$ cat config.mk
export PLATFORM = ihp-sg13g2
export DESIGN_NAME = word_serializer_flat
export DESIGN_NICKNAME = d
export VERILOG_FILES = /design/src/rtl/word_serializer_if.sv /design/src/rtl/word_serializer.sv /design/src/flat_wrapper.sv
export SDC_FILE = /design/constraint.sdc
export NUM_CORES = 1
export LEC_CHECK = 0
export BUFFER_PORTS_ARGS = -buffer_cell sg13g2_buf_4
export CORE_MARGIN = 24
export CORE_UTILIZATION = 50
export CTS_BUF_LIST = sg13g2_buf_8
export CTS_CLUSTER_SIZE = 6
export DETAILED_ROUTE_END_ITERATION = 8
export PLACE_DENSITY = 0.75
export SYNTH_ARGS = -nofsm -noshare
export SYNTH_HDL_FRONTEND = slang
export SYNTH_SLANG_ARGS = --single-unit
$ cat constraint.sdc
create_clock -name clk -period 1.1 [get_ports clk]
set_clock_uncertainty 0.15 [all_clocks]
set_input_delay 0.22 -clock clk [delete_from_list [all_inputs] [get_ports clk]]
set_output_delay 0.22 -clock clk [all_outputs]
set_load 0.1 [all_outputs]
$ cat src/rtl/word_serializer_if.sv
// -----------------------------------------------------------------------------
// word_serializer_if
//   Bundles the producer handshake, the pause control and the serial output
//   of word_serializer so that both ends can be connected as a single port.
//
//   Signals
//     in_data    [WIDTH-1:0]  parallel word from the producer
//     in_valid                in_data is valid
//     in_ready                serializer can accept a word (registered)
//     pause                   stall bit emission for the next cycle
//     data                    serial bit to the downstream detector (registered)
//     data_valid              data carries a real bit this cycle (registered)
//     busy                    a word is stored or bits are still pending
//
//   Modports
//     master  the producer/consumer side that drives in_data/in_valid/pause
//     slave   the serializer itself
// -----------------------------------------------------------------------------
interface word_serializer_if #(
  parameter int WIDTH = 8
);

  logic [WIDTH-1:0] in_data;
  logic             in_valid;
  logic             in_ready;
  logic             pause;
  logic             data;
  logic             data_valid;
  logic             busy;

  modport master (
    output in_data,
    output in_valid,
    output pause,
    input  in_ready,
    input  data,
    input  data_valid,
    input  busy
  );

  modport slave (
    input  in_data,
    input  in_valid,
    input  pause,
    output in_ready,
    output data,
    output data_valid,
    output busy
  );

endinterface : word_serializer_if

$ cat src/rtl/word_serializer.sv
// -----------------------------------------------------------------------------
// word_serializer
//   Accepts WIDTH-bit words through a valid/ready handshake, buffers up to two
//   of them in a small FIFO and sends them out one bit per cycle, back to back,
//   either MSB-first or LSB-first. A pause input stalls emission without losing
//   or reordering any bit.
//
//   Parameters
//     WIDTH      word width in bits, 2..32
//     MSB_FIRST  1: bit WIDTH-1 leaves first; 0: bit 0 leaves first
//
//   Ports
//     clk    rising-edge clock
//     rst_n  asynchronous active-low reset; empties the FIFO, drops any
//            partly sent word and clears all outputs
//     bus    word_serializer_if.slave (in_data/in_valid/in_ready, pause,
//            data/data_valid, busy)
// -----------------------------------------------------------------------------
module word_serializer #(
  parameter int WIDTH     = 8,
  parameter bit MSB_FIRST = 1'b1
) (
  input  logic                  clk,
  input  logic                  rst_n,
  word_serializer_if.slave      bus
);

  localparam int CNT_W = $clog2(WIDTH);

  typedef logic [WIDTH-1:0] word_t;
  typedef logic [CNT_W-1:0] cnt_t;

  localparam cnt_t LAST_IDX = cnt_t'(WIDTH - 1);

  // ---------------------------------------------------------------------------
  // State
  // ---------------------------------------------------------------------------
  word_t      fifo_mem [2];
  logic       wr_ptr;
  logic       rd_ptr;
  logic [1:0] count;

  word_t      shifter;
  cnt_t       remaining;

  logic       in_ready_q;
  logic       data_q;
  logic       data_valid_q;
  logic       busy_q;

  // ---------------------------------------------------------------------------
  // Next-state logic
  // ---------------------------------------------------------------------------
  logic       push;
  logic       pop;
  logic       emit;
  logic [1:0] count_next;
  cnt_t       remaining_next;
  word_t      head;
  logic       head_first_bit;
  word_t      head_rest;
  logic       shifter_bit;
  word_t      shifter_advanced;

  // NOTE: every signal driven here gets a default first, so no path through
  // the block can leave it unassigned and infer a latch.
  always_comb begin
    push             = 1'b0;
    pop              = 1'b0;
    emit             = 1'b0;
    count_next       = count;
    remaining_next   = remaining;
    head             = fifo_mem[rd_ptr];
    head_first_bit   = 1'b0;
    head_rest        = '0;
    shifter_bit      = 1'b0;
    shifter_advanced = '0;

    // in_ready already reflects count < 2 after the previous edge, so a full
    // FIFO is never written even when a pop happens on the same edge.
    push = bus.in_valid && in_ready_q && (count != 2'd2);

    emit = !bus.pause && ((remaining != '0) || (count != 2'd0));
    pop  = emit && (remaining == '0);

    unique case ({push, pop})
      2'b10:   count_next = count + 2'd1;
      2'b01:   count_next = count - 2'd1;
      default: count_next = count;
    endcase

    if (emit) begin
      remaining_next = (remaining == '0) ? LAST_IDX : remaining - cnt_t'(1);
    end

    // The bit on its way out always sits at the "exit" end of the shifter;
    // the load path drops the head's first bit straight onto data and keeps
    // the rest aligned to that same exit end.
    if (MSB_FIRST) begin
      head_first_bit   = head[WIDTH-1];
      head_rest        = head << 1;
      shifter_bit      = shifter[WIDTH-1];
      shifter_advanced = shifter << 1;
    end else begin
      head_first_bit   = head[0];
      head_rest        = head >> 1;
      shifter_bit      = shifter[0];
      shifter_advanced = shifter >> 1;
    end
  end

  // ---------------------------------------------------------------------------
  // Control and output registers
  // ---------------------------------------------------------------------------
  // NOTE: sequential state is written with non-blocking assignments so every
  // register samples the pre-edge values computed above, independent of
  // statement order.
  always_ff @(posedge clk or negedge rst_n) begin
    if (!rst_n) begin
      wr_ptr       <= 1'b0;
      rd_ptr       <= 1'b0;
      count        <= 2'd0;
      remaining    <= '0;
      in_ready_q   <= 1'b0;
      data_q       <= 1'b0;
      data_valid_q <= 1'b0;
      busy_q       <= 1'b0;
    end else begin
      if (push) wr_ptr <= ~wr_ptr;
      if (pop)  rd_ptr <= ~rd_ptr;
      count        <= count_next;
      remaining    <= remaining_next;
      in_ready_q   <= (count_next < 2'd2);
      busy_q       <= (count_next != 2'd0) || (remaining_next != '0);
      data_valid_q <= emit;
      if (emit) data_q <= pop ? head_first_bit : shifter_bit;
    end
  end

  // ---------------------------------------------------------------------------
  // Datapath storage
  // ---------------------------------------------------------------------------
  // NOTE: the FIFO entries and the shifter carry no reset; their contents are
  // only ever read while count/remaining mark them as holding live data, and
  // those qualifiers are reset.
  always_ff @(posedge clk) begin
    if (push) fifo_mem[wr_ptr] <= bus.in_data;
    if (emit) shifter <= pop ? head_rest : shifter_advanced;
  end

  assign bus.in_ready   = in_ready_q;
  assign bus.data       = data_q;
  assign bus.data_valid = data_valid_q;
  assign bus.busy       = busy_q;

endmodule : word_serializer

$ cat src/flat_wrapper.sv
// flat-port wrapper written by rule: the top's interface ports become plain ports
module word_serializer_flat 
#(
  parameter int WIDTH     = 8,
  parameter bit MSB_FIRST = 1'b1
)
  (clk, rst_n, bus_in_data, bus_in_valid, bus_pause, bus_in_ready, bus_data, bus_data_valid, bus_busy);
  word_serializer_if #(.WIDTH(WIDTH)) bus_i ();
  input  logic clk;
  input  logic rst_n;
  input wire logic [$bits(bus_i.in_data)-1:0] bus_in_data;
  input wire logic [$bits(bus_i.in_valid)-1:0] bus_in_valid;
  input wire logic [$bits(bus_i.pause)-1:0] bus_pause;
  output wire logic [$bits(bus_i.in_ready)-1:0] bus_in_ready;
  output wire logic [$bits(bus_i.data)-1:0] bus_data;
  output wire logic [$bits(bus_i.data_valid)-1:0] bus_data_valid;
  output wire logic [$bits(bus_i.busy)-1:0] bus_busy;
  assign bus_i.in_data = bus_in_data;
  assign bus_i.in_valid = bus_in_valid;
  assign bus_i.pause = bus_pause;
  assign bus_in_ready = bus_i.in_ready;
  assign bus_data = bus_i.data;
  assign bus_data_valid = bus_i.data_valid;
  assign bus_busy = bus_i.busy;
  word_serializer #(.WIDTH(WIDTH), .MSB_FIRST(MSB_FIRST)) u_core (.clk(clk), .rst_n(rst_n), .bus(bus_i));
endmodule
==> summary.txt, run 1 <==
Setup path
  • Critical path data arrival time: about 0.99 ns
  • Reg2Reg Depth: 5
  • Critical Path Max Stage Delay: roughly 0.26 ns
  • CP required: 1.00 ns
  • Worst R2R Setup Slack: ~0.0045 ns
  • Delay-heaviest family, CP: simple AND/OR/NAND/NOR gates
  • Worst setup path class: flip-flop to flip-flop
  • Critical path cell sequence: buf_8, or4_2, buf_1, mux2_1, o21ai_1
  • Critical path launch point type: flip-flop
  • Worst r2r src: u_core.remaining[1]
  • CP Max Fanout: 3
  • Worst setup EP type: flip-flop
  • Slowest-stage cell, CP: or4_2
  • Reg-to-Reg End: u_core.count[0]
  • Worst path bufs/invs: 2

Floorplan
  • Starting Density: a little over half
  • Floorplan row count: 19
  • Die area: around 0.015 mm^2
  • I/O pins: 16
  • Die height: between 100 and 150 um
  • # Taps: 0
  • Die W: about 120 um
  • Core area: ~0.0054 mm^2

Global routing
  • Largest net degree at the start of global routing: 9
  • All-layer global routing usage: 4.00%
  • Vias in the first global route: 1154
  • Wire length of the first global-routing pass: around 6800 um
  • Initial antenna violation count: 0
  • Gr ovfl total: 0

Timing
  • Pins Over Slew Limit: 0
  • FMAX: 0.913 GHz
  • Min Tclk post-route: approximately 1.1 ns
  • Final period utilization: ~100%
  • Fin. Hold Viols: 0
  • RSZ-0062 raised after global routing: yes
  • Count of final setup violators: 0
  • Max-fanout violation count: 0
  • Worst rel slew slack: about 92%
  • Worst Max-Slew Pin Slew: about 0.20 ns

Clocking
  • Hold_buf cts: 0
  • Clk root buf: buf_8
  • CTS Buffer Depth: 2
  • H-tree levels: 3
  • TritonCTS clock tree: built
  • CTS Buf Count: 9
  • Worst-Skew Late Latency: ~0.16 ns
  • Clock tree sinks: 34
  • Clock transition at path regs: roughly 0.03 ns

Placed design
  • # port buffers: 15
  • Routability congestion estimate: 0.467
  • Dpl cells: between 150 and 200
  • Post-DP HPWL: about 3200 um

Logic synthesis
  • XOR/XNOR share of the synthesized area: 1.55%
  • Synth Register Bits: 34
  • Compound-gate portion of the synthesized area: under 10%
  • Mapped Cells: 117
  • Part of the Yosys area used for sequential elements: 59.3%
  • Synth Flop Type: dfrbpq_1
  • Synth warn: 1
  • Fraction of synthesized area in multiplexers: between 20% and 30%
  • Simple-Gate Fraction of Synth Area: roughly a tenth
  • Synth cell types: 26
  • Syn Std Cell Area: 0.00281 mm^2
  • Avg Inst Size Synth: ~24 um^2
  • Main combinational cell family by area after synthesis: multiplexers

Final layout
  • Final Net Count: 202
  • Antenna Diode Count: 0
  • Share of cells above drive strength 1: approximately a quarter
  • Layout area overhead: 31.3%
  • Final Util: roughly two thirds
  • Fin cells: 194

Routing
  • Drc violations: 0
  • Post-Route WL: about 4200 um
  • Remaining antenna violation count after routing: 0
  • Iter 0 DRT Violations: between 40 and 50
  • Vias/cell: 5.19
  • Via Count: between 1000 and 1500
  • Wirelength per Cell: 21.7 um
  • Initial DRT Pass Iterations: 4

Run status
  • Outcome: completed

Power and ir drop
  • P_leak: 133 nW
  • PD cells: approximately 1400 mW/mm^2
  • Peak VDD IR: ~6500 uV
  • Final Power: roughly 5.2 mW

Worst hold path
  • Hold Crit Class: input pin to async pin

Run
  • Number of max-cap violations: 0
==> logic make-up after synthesis <==
kind of cell,count (synthesis)
xor+xnor,3
mux,36
other cells,1
flops,34
simple gates,28
buf+inv,4
compound gates,11
==> registers in the layout, summed over array words and instances (netlist names) <==
name / cells
u_core.wr_ptr: 1
u_core.count: 2
u_core.bus.data_valid: 1
u_core.shifter: 7
u_core.rd_ptr: 1
u_core.bus.busy: 1
u_core.bus.in_ready: 1
u_core.bus.data: 1
u_core.fifo_mem: 16
u_core.remaining: 3
==> routing by layer <==
layer	wire length, um	global-route usage [%]
Metal4	47	0.0605
Metal5	0	0
Metal3	1670	6.20
Metal2	2500	10.2
==> worst register-to-register path, delay by kind of cell, from the launching register on <==
kind            cells  stage delay, ns
buf+inv             2            0.18
compound gates      1            0.04
simple gates        1            0.26
flops               1            0.20
mux                 1            0.15
==> Yosys cell counts, types with 2 or more instances <==
| cell type | n | area, um^2 |
|---|---|---|
| mux2_1 | 35 | 635 |
| dfrbpq_1 | 34 | 1670 |
| nor2_1 | 5 | 36.3 |
| a21oi_1 | 4 | 36.3 |
| nand2b_1 | 4 | 36.3 |
| o21ai_1 | 4 | 36.3 |
| a21o_1 | 3 | 38.1 |
| nand2_1 | 3 | 21.8 |
| nand3_1 | 3 | 27.2 |
| nor2b_1 | 3 | 27.2 |
| nand2_2 | 2 | 21.8 |
| nor3_1 | 2 | 18.1 |
| xor2_1 | 2 | 29.0 |
==> per-stage QoR <==
step | setup slack, ns | hold slack, ns | TNS [ns] | area [um^2]
floorplan | -0.121 | 0.118 | -1.57 | 2970
global placement | -0.000732 | 0.128 | -0.000732 | 3360
detailed placement | -0.0460 | 0.147 | -0.299 | 3360
CTS | 0.0145 | 0.0851 | 0 | 3610
global route | -0.0298 | 0.0817 | -0.0413 | 3690
finish | 0.00453 | 0.0907 | 0 | 3690
==> repair_timing <==
item                       in CTS  in global routing
setup endpoints to repair       9                 20
setup buffers                   0                  5
pin swaps                       1                  3
gates resized for setup         4                  9
==> where the power goes <==
part           internal (mW)  switching (mW)
registers               2.47           0.250
logic                  0.866           0.618
clock network          0.616           0.335
==> cell type report <==
| cell class | count | area (um^2) |
|---|---|---|
| clock buffer | 9 | 212 |
| clock inverter | 6 | 32.7 |
| fill | 250 | 1690 |
| inverter | 1 | 5.44 |
| multi-input combinational | 78 | 1100 |
| sequential | 34 | 1670 |
| tie | 23 | 167 |
| timing repair buffer | 43 | 495 |
==> worst max path at each step <==
| stage | cells after the start | endpoint | startpoint |
|---|---|---|---|
| floorplan | 3 | u_core.fifo_mem[0][1] | u_core.bus.in_ready |
| global placement | 6 | u_core.shifter[7] | bus_pause |
| detailed placement | 5 | u_core.shifter[3] | u_core.remaining[1] |
| CTS | 5 | u_core.count[1] | u_core.remaining[2] |
| global route | 5 | u_core.count[0] | u_core.remaining[1] |
| finish | 5 | u_core.count[0] | u_core.remaining[1] |
==> cell usage in the layout, fill, tap and decap left out, drive strengths merged, types with 2 or more instances in the layout <==
master,instances
buf,52
mux2,36
dfrbpq,34
tiehi,23
inv,7
nor2,5
nand2b,5
nand2,5
o21ai,4
a21oi,4
a21o,3
nand3,3
nor3,3
nor2b,3
xor2,2
(Power assumes the default switching activity.)
==> inputs of run 2 (changes only) <==
--- a/config.mk
+++ b/config.mk
@@ -12,4 +12,5 @@
 export CTS_CLUSTER_SIZE = 6
 export DETAILED_ROUTE_END_ITERATION = 8
+export MAX_ROUTING_LAYER = Metal4
 export PLACE_DENSITY = 0.75
 export SYNTH_ARGS = -nofsm -noshare
==> constraint.sdc (replaced) <==
create_clock -name clk -period 1.1 [get_ports clk]
set_clock_uncertainty 0.15 [all_clocks]
set_input_delay 0.11 -clock clk [delete_from_list [all_inputs] [get_ports clk]]
set_output_delay 0.11 -clock clk [all_outputs]
set_load 0.1 [all_outputs]
==> summary.txt, run 2 (synthesis results as in run 1) <==
Final layout
  • Max reg flops: 16 (unchanged)
  • Antenna Diode Count: 0 (unchanged)
  • Share of cells above drive strength 1: 23.2% (-2.1 points)
  • Commonest cells after routing, fill and taps aside: 35 x mux2_1, 30 x dfrbpq_1, 23 x tiehi, 17 x buf_4, 12 x buf_8
  • Biggest register: u_core.fifo_mem
  • Post-route cell area: 0.00376 mm^2 (+2.0%)
  • Commonest non-fill, non-tap cell in the layout: mux2_1
  • Fillcell total: 238 (-4.8%)
  • Top flop regs: u_core.fifo_mem: 16 flops, u_core.shifter: 7 flops, u_core.remaining: 3 flops
  • Final Util: 69.9% (+1.4 points)
  • Fin cells: 194 (unchanged)
  • Layout area overhead: 33.9%
  • Final Net Count: 202 (unchanged)

Floorplan
  • Die height: 123 um (unchanged)
  • Floorplan row count: 19 (unchanged)
  • Die W: 123 um (unchanged)
  • Core area: 0.00538 mm^2 (unchanged)
  • Starting Density: 52.2% (unchanged)
  • I/O pins: 16 (unchanged)
  • # Taps: 0 (unchanged)
  • Die area: 0.0151 mm^2 (unchanged)

Routing
  • Metal2 WL: 2420 um (-3.1%)
  • Iter 0 DRT Violations: 37 (-9.8%)
  • Drc violations: 0 (unchanged)
  • Vias/cell: 5.26 (+1.4%)
  • Remaining antenna violation count after routing: 0 (unchanged)
  • Metal4 Wirelength: 9 um (-81%)
  • Post-Route WL: 4200 um (-0.31%)
  • Via Count: 1021 (+1.4%)
  • Wirelength per Cell: 21.6 um (-0.31%)
  • Initial DRT Pass Iterations: 3 (-1)
  • WL Metal3: 1770 um (+6.1%)

Timing
  • RSZ-0062 raised after global routing: yes
  • Pins Over Slew Limit: 0 (unchanged)
  • Final period utilization: 98.8% (-0.76 points)
  • FMAX: 0.920 GHz (+0.77%)
  • Count of final setup violators: 0 (unchanged)
  • Min Tclk post-route: 1.09 ns (-0.00841 ns)
  • Final setup TNS: 0 ns (unchanged)
  • Worst rel slew slack: 92.3% (+0.38 points)
  • Hold slack final: 0.0200 ns (-0.0707 ns)
  • Worst Max-Slew Pin Slew: 0.192 ns (-0.00943 ns)
  • Fin. Hold Viols: 0 (unchanged)
  • Max-fanout violation count: 0 (unchanged)

Clocking
  • Clock transition at path regs: 0.03 ns (about the same)
  • Clk root buf: buf_8
  • Clock tree sinks: 34 (unchanged)
  • CTS Buf Count: 9 (unchanged)
  • H-tree levels: 3 (unchanged)
  • Worst-Skew Late Latency: 0.17 ns (about the same)
  • CTS Buffer Depth: 2 (unchanged)
  • TritonCTS clock tree: built

Global routing
  • Wire length of the first global-routing pass: 6680 um (-1.6%)
  • Largest net degree at the start of global routing: 9 (unchanged)
  • Initial antenna violation count: 0 (unchanged)
  • All-layer global routing usage: 5.65% (+1.7 points)
  • Gr ovfl total: 0 (unchanged)
  • Vias in the first global route: 1134 (-1.7%)

Placed design
  • DP Area: 0.00328 mm^2 (-2.2%)
  • Routability congestion estimate: 0.573 (+23%)
  • Dpl cells: 166 (-4.6%)
  • # port buffers: 15 (unchanged)
  • Post-DP HPWL: 3030 um (-4.9%)

Setup path
  • CP Max Fanout: 4 (+1)
  • Worst R2R Setup Slack: 0.01 ns (about the same)
  • Worst setup path class: flip-flop to flip-flop
  • Critical path data arrival time: 0.99 ns (about the same)
  • Critical path launch point type: flip-flop
  • Worst setup EP type: flip-flop
  • CP required: 1.00 ns (about the same)

Power and ir drop
  • Peak VDD IR: 11400 uV (+76%)
  • P_leak: 132 nW (-0.98%)
  • PD cells: 1360 mW/mm^2 (-2.6%)

Worst hold path
  • Hold Crit Class: input pin to flip-flop

Run
  • Number of max-cap violations: 0 (unchanged)

Run status
  • Outcome: completed
run 2: report_power, final:
part,switching (mW),internal (mW)
Combinational,0.616,0.844
Sequential,0.237,2.46
Clock,0.346,0.616
run 2: repair_timing:
| action | CTS | global route |
|---|---|---|
| hold endpoints to repair | 22 | 0 |
| gates cloned | 0 | 0 |
| endpoints found under the setup margin | 9 | 20 |
| gates resized for setup | 0 | 12 |
| hold buffers | 9 | 0 |
| setup buffers | 2 | 2 |
| pin swaps | 1 | 2 |
run 2: final cells by class:
cell class                 instances  area, um^2  share of cell area [%]
sequential                        34        1670                    44.5
multi-input combinational         78        1100                    29.2
timing repair buffer              43         572                    15.2
clock buffer                       9         212                    5.64
tie                               23         167                    4.44
clock inverter                     6        32.7                   0.868
inverter                           1        5.44                   0.145
run 2: path summary, 6_finish.rpt:
path,end,start,cells after the start
min in group asynchronous,u_core.remaining[1],rst_n,2
max,u_core.count[1],u_core.remaining[1],5
max in group asynchronous,u_core.count[0],rst_n,3
min reg2reg,u_core.shifter[1],u_core.shifter[1],2
max reg2reg,u_core.count[1],u_core.remaining[1],5
min,u_core.remaining[0],bus_pause,2
run 2: per-stage QoR:
stage,total power [mW],worst slack [ns]
after floorplan,3.69,-0.121
after global placement,4.01,0.0213
after detailed placement,4.07,-0.0215
after CTS,5.09,0.000409
after global routing,5.37,-0.00732
final,5.12,0.0129
run 2: metal layers:
| layer | track usage [%] | share of wire [%] |
|---|---|---|
| Metal5 | - | 0 |
| Metal4 | 0 | 0.21 |
| Metal3 | 6.45 | 42 |
| Metal2 | 10.2 | 58 |
run 2: critical path: stages (launching register included):
cell	delay, ns
dfrbpq_2	0.19
buf_2	0.09
or4_2	0.27
nand2b_1	0.06
and3_1	0.13
a21o_1	0.07
==> inputs of run 3 (changes only) <==
- GPL_TIMING_DRIVEN: not set -> 0
- PLACE_DENSITY: 0.75 -> 0.73
- clock period: 1.1 -> 1.4 ns (I/O delays scaled with it)
==> summary.txt, run 3 (synthesis results as in run 1) <==
Routing
  • Drc violations: 0 (unchanged)
  • Metal4 Wirelength: 9 um (unchanged)
  • Via Count: 943 (-7.6%)
  • Wirelength per Cell: 22.6 um (+4.5%)
  • Initial DRT Pass Iterations: 4 (+1)
  • WL Metal3: 1660 um (-6.2%)
  • Remaining antenna violation count after routing: 0 (unchanged)
  • Vias/cell: 5.42 (+3.0%)
  • Metal2 WL: 2260 um (-6.4%)
  • Iter 0 DRT Violations: 37 (unchanged)
  • Post-Route WL: 3930 um (-6.3%)

Timing
  • FMAX: 0.793 GHz (-14%)
  • Pins Over Slew Limit: 0 (unchanged)
  • Count of final setup violators: 0 (unchanged)
  • Max-fanout violation count: 0 (unchanged)
  • Worst Max-Slew Pin Slew: 0.420 ns (+0.228 ns)
  • Hold slack final: 0.0170 ns (-0.00296 ns)
  • Fin. Hold Viols: 0 (unchanged)
  • Setup ws final: 0.139 ns (+0.127 ns)
  • RSZ-0062 raised after global routing: no
  • Final setup TNS: 0 ns (unchanged)
  • Worst rel slew slack: 83.2% (-9.1 points)
  • Final period utilization: 90.0% (-8.8 points)
  • Min Tclk post-route: 1.26 ns (+0.173 ns)

Power and ir drop
  • PD cells: 1110 mW/mm^2 (-18%)
  • P_leak: 143 nW (+8.8%)
  • Final Power: 3.88 mW (-24%)
  • Peak VDD IR: 3870 uV (-66%)

Final layout
  • Commonest cells after routing, fill and taps aside: 35 x mux2_1, 33 x dfrbpq_1, 23 x tiehi, 15 x buf_4, 10 x buf_8
  • Antenna Diode Count: 0 (unchanged)
  • Share of cells above drive strength 1: 20.1% (-3.1 points)
  • Commonest non-fill, non-tap cell in the layout: mux2_1
  • Top flop regs: u_core.fifo_mem: 16 flops, u_core.shifter: 7 flops, u_core.remaining: 3 flops
  • Max reg flops: 16 (unchanged)
  • Biggest register: u_core.fifo_mem
  • Layout area overhead: 23.9%
  • Final Net Count: 182 (-9.9%)

Floorplan
  • Core area: 0.00538 mm^2 (unchanged)
  • # Taps: 0 (unchanged)
  • I/O pins: 16 (unchanged)
  • Starting Density: 52.2% (unchanged)
  • Die area: 0.0151 mm^2 (unchanged)
  • Die W: 123 um (unchanged)
  • Floorplan row count: 19 (unchanged)
  • Die height: 123 um (unchanged)

Global routing
  • GRT Metal3 Usage: 5.76% (-0.69 points)
  • Metal2 GRT Util: 9.79% (-0.45 points)
  • Largest net degree at the start of global routing: 9 (unchanged)
  • All-layer global routing usage: 5.24% (-0.41 points)
  • Metal4 GRT Util: 0% (unchanged)
  • Vias in the first global route: 1030 (-9.2%)
  • Gr ovfl total: 0 (unchanged)
  • GR peak layer: Metal2
  • Wire length of the first global-routing pass: 6330 um (-5.3%)
  • Initial antenna violation count: 0 (unchanged)

Clocking
  • Number of post-CTS setup repair buffers: 0 (-2)
  • TritonCTS clock tree: built
  • H-tree levels: 3 (unchanged)
  • CTS Buf Count: 9 (unchanged)
  • Clock transition at path regs: 0.03 ns (about the same)
  • CTS Buffer Depth: 2 (unchanged)
  • Clk root buf: buf_8
  • Worst-Skew Late Latency: 0.17 ns (about the same)
  • Clock tree sinks: 34 (unchanged)

Placed design
  • # port buffers: 15 (unchanged)
  • Pre-CTS setup slack: 0.0876 ns (+0.109 ns)
  • Routability congestion estimate: 0.583 (+1.9%)
  • Post-DP HPWL: 2970 um (-2.1%)

Worst hold path
  • Hold Crit Class: input pin to flip-flop

Setup path
  • Critical path launch point type: flip-flop
  • CP required: 1.30 ns (+0.30 ns)
  • Worst setup EP type: flip-flop
  • CP Max Fanout: 8 (+4)
  • Worst setup path class: flip-flop to flip-flop
  • Critical path data arrival time: 1.16 ns (+0.17 ns)

Run status
  • Outcome: completed

Run
  • Number of max-cap violations: 0 (unchanged)
run 3: cell count changes in the layout (fill, tap and decap cells not counted), sizes merged:
cell	delta
dlygate4sd3	-8
buf	-12
run 3: repair_timing:
| action | 4_1_cts | 5_1_grt |
|---|---|---|
| hold buffers | 0 | 1 |
| setup endpoints to repair | 0 | 3 |
| gates resized for setup | 0 | 1 |
| endpoints found under the hold margin | 0 | 3 |
run 3: path summary, 6_finish.rpt:
kind | from | to | slack (ns) | cells after the start
worst min register to register | u_core.shifter[1] | u_core.shifter[1] | 0.16 | 2
worst min-delay path | bus_in_data[0] | u_core.fifo_mem[1][0] | 0.02 | 2
worst max-delay path | u_core.remaining[0] | u_core.bus.data | 0.14 | 6
worst max register to register | u_core.remaining[0] | u_core.bus.data | 0.14 | 6
min in group asynchronous | rst_n | u_core.remaining[1] | 0.38 | 2
max in group asynchronous | rst_n | u_core.bus.busy | 0.43 | 3
run 3: layout make-up:
type / instances / area [um^2]
Sequential cell: 34 / 1670
Multi-Input combinational cell: 78 / 1090
Tie cell: 23 / 167
Clock buffer: 9 / 212
Fill cell: 263 / 1900
Buffer: 3 / 39.9
Clock inverter: 6 / 32.7
Timing Repair Buffer: 20 / 265
Inverter: 1 / 5.44
run 3: critical path, cell delays in order (launching register included):
cell	delay (ns)
dfrbpq_1	0.24
nor4_2	0.18
nand2b_2	0.10
buf_8	0.10
buf_2	0.12
mux2_1	0.14
mux2_1	0.11
run 3: stage by stage:
stage / area [um^2] / instances / util (%)
3_5_place_dp: 3220 / 158 / 59.8
5_1_grt: 3480 / 174 / 64.7
6_report: 3480 / 174 / 64.7
2_1_floorplan: 2970 / 139 / -
4_1_cts: 3460 / 173 / 64.4
3_3_place_gp: 3190 / 154 / 59.3
run 3: per-layer routing:
metal / share of wire [%] / vias up
Metal1: - / 533
Metal2: 58 / 406
Metal3: 42 / 4
Metal4: 0.23 / 0
Metal5: 0 / -
run 3: where the power goes:
| part | internal (mW) | total (mW) | switching, mW |
|---|---|---|---|
| clock network | 0.484 | 0.753 | 0.269 |
| registers | 1.93 | 2.11 | 0.184 |
| logic | 0.573 | 1.01 | 0.439 |
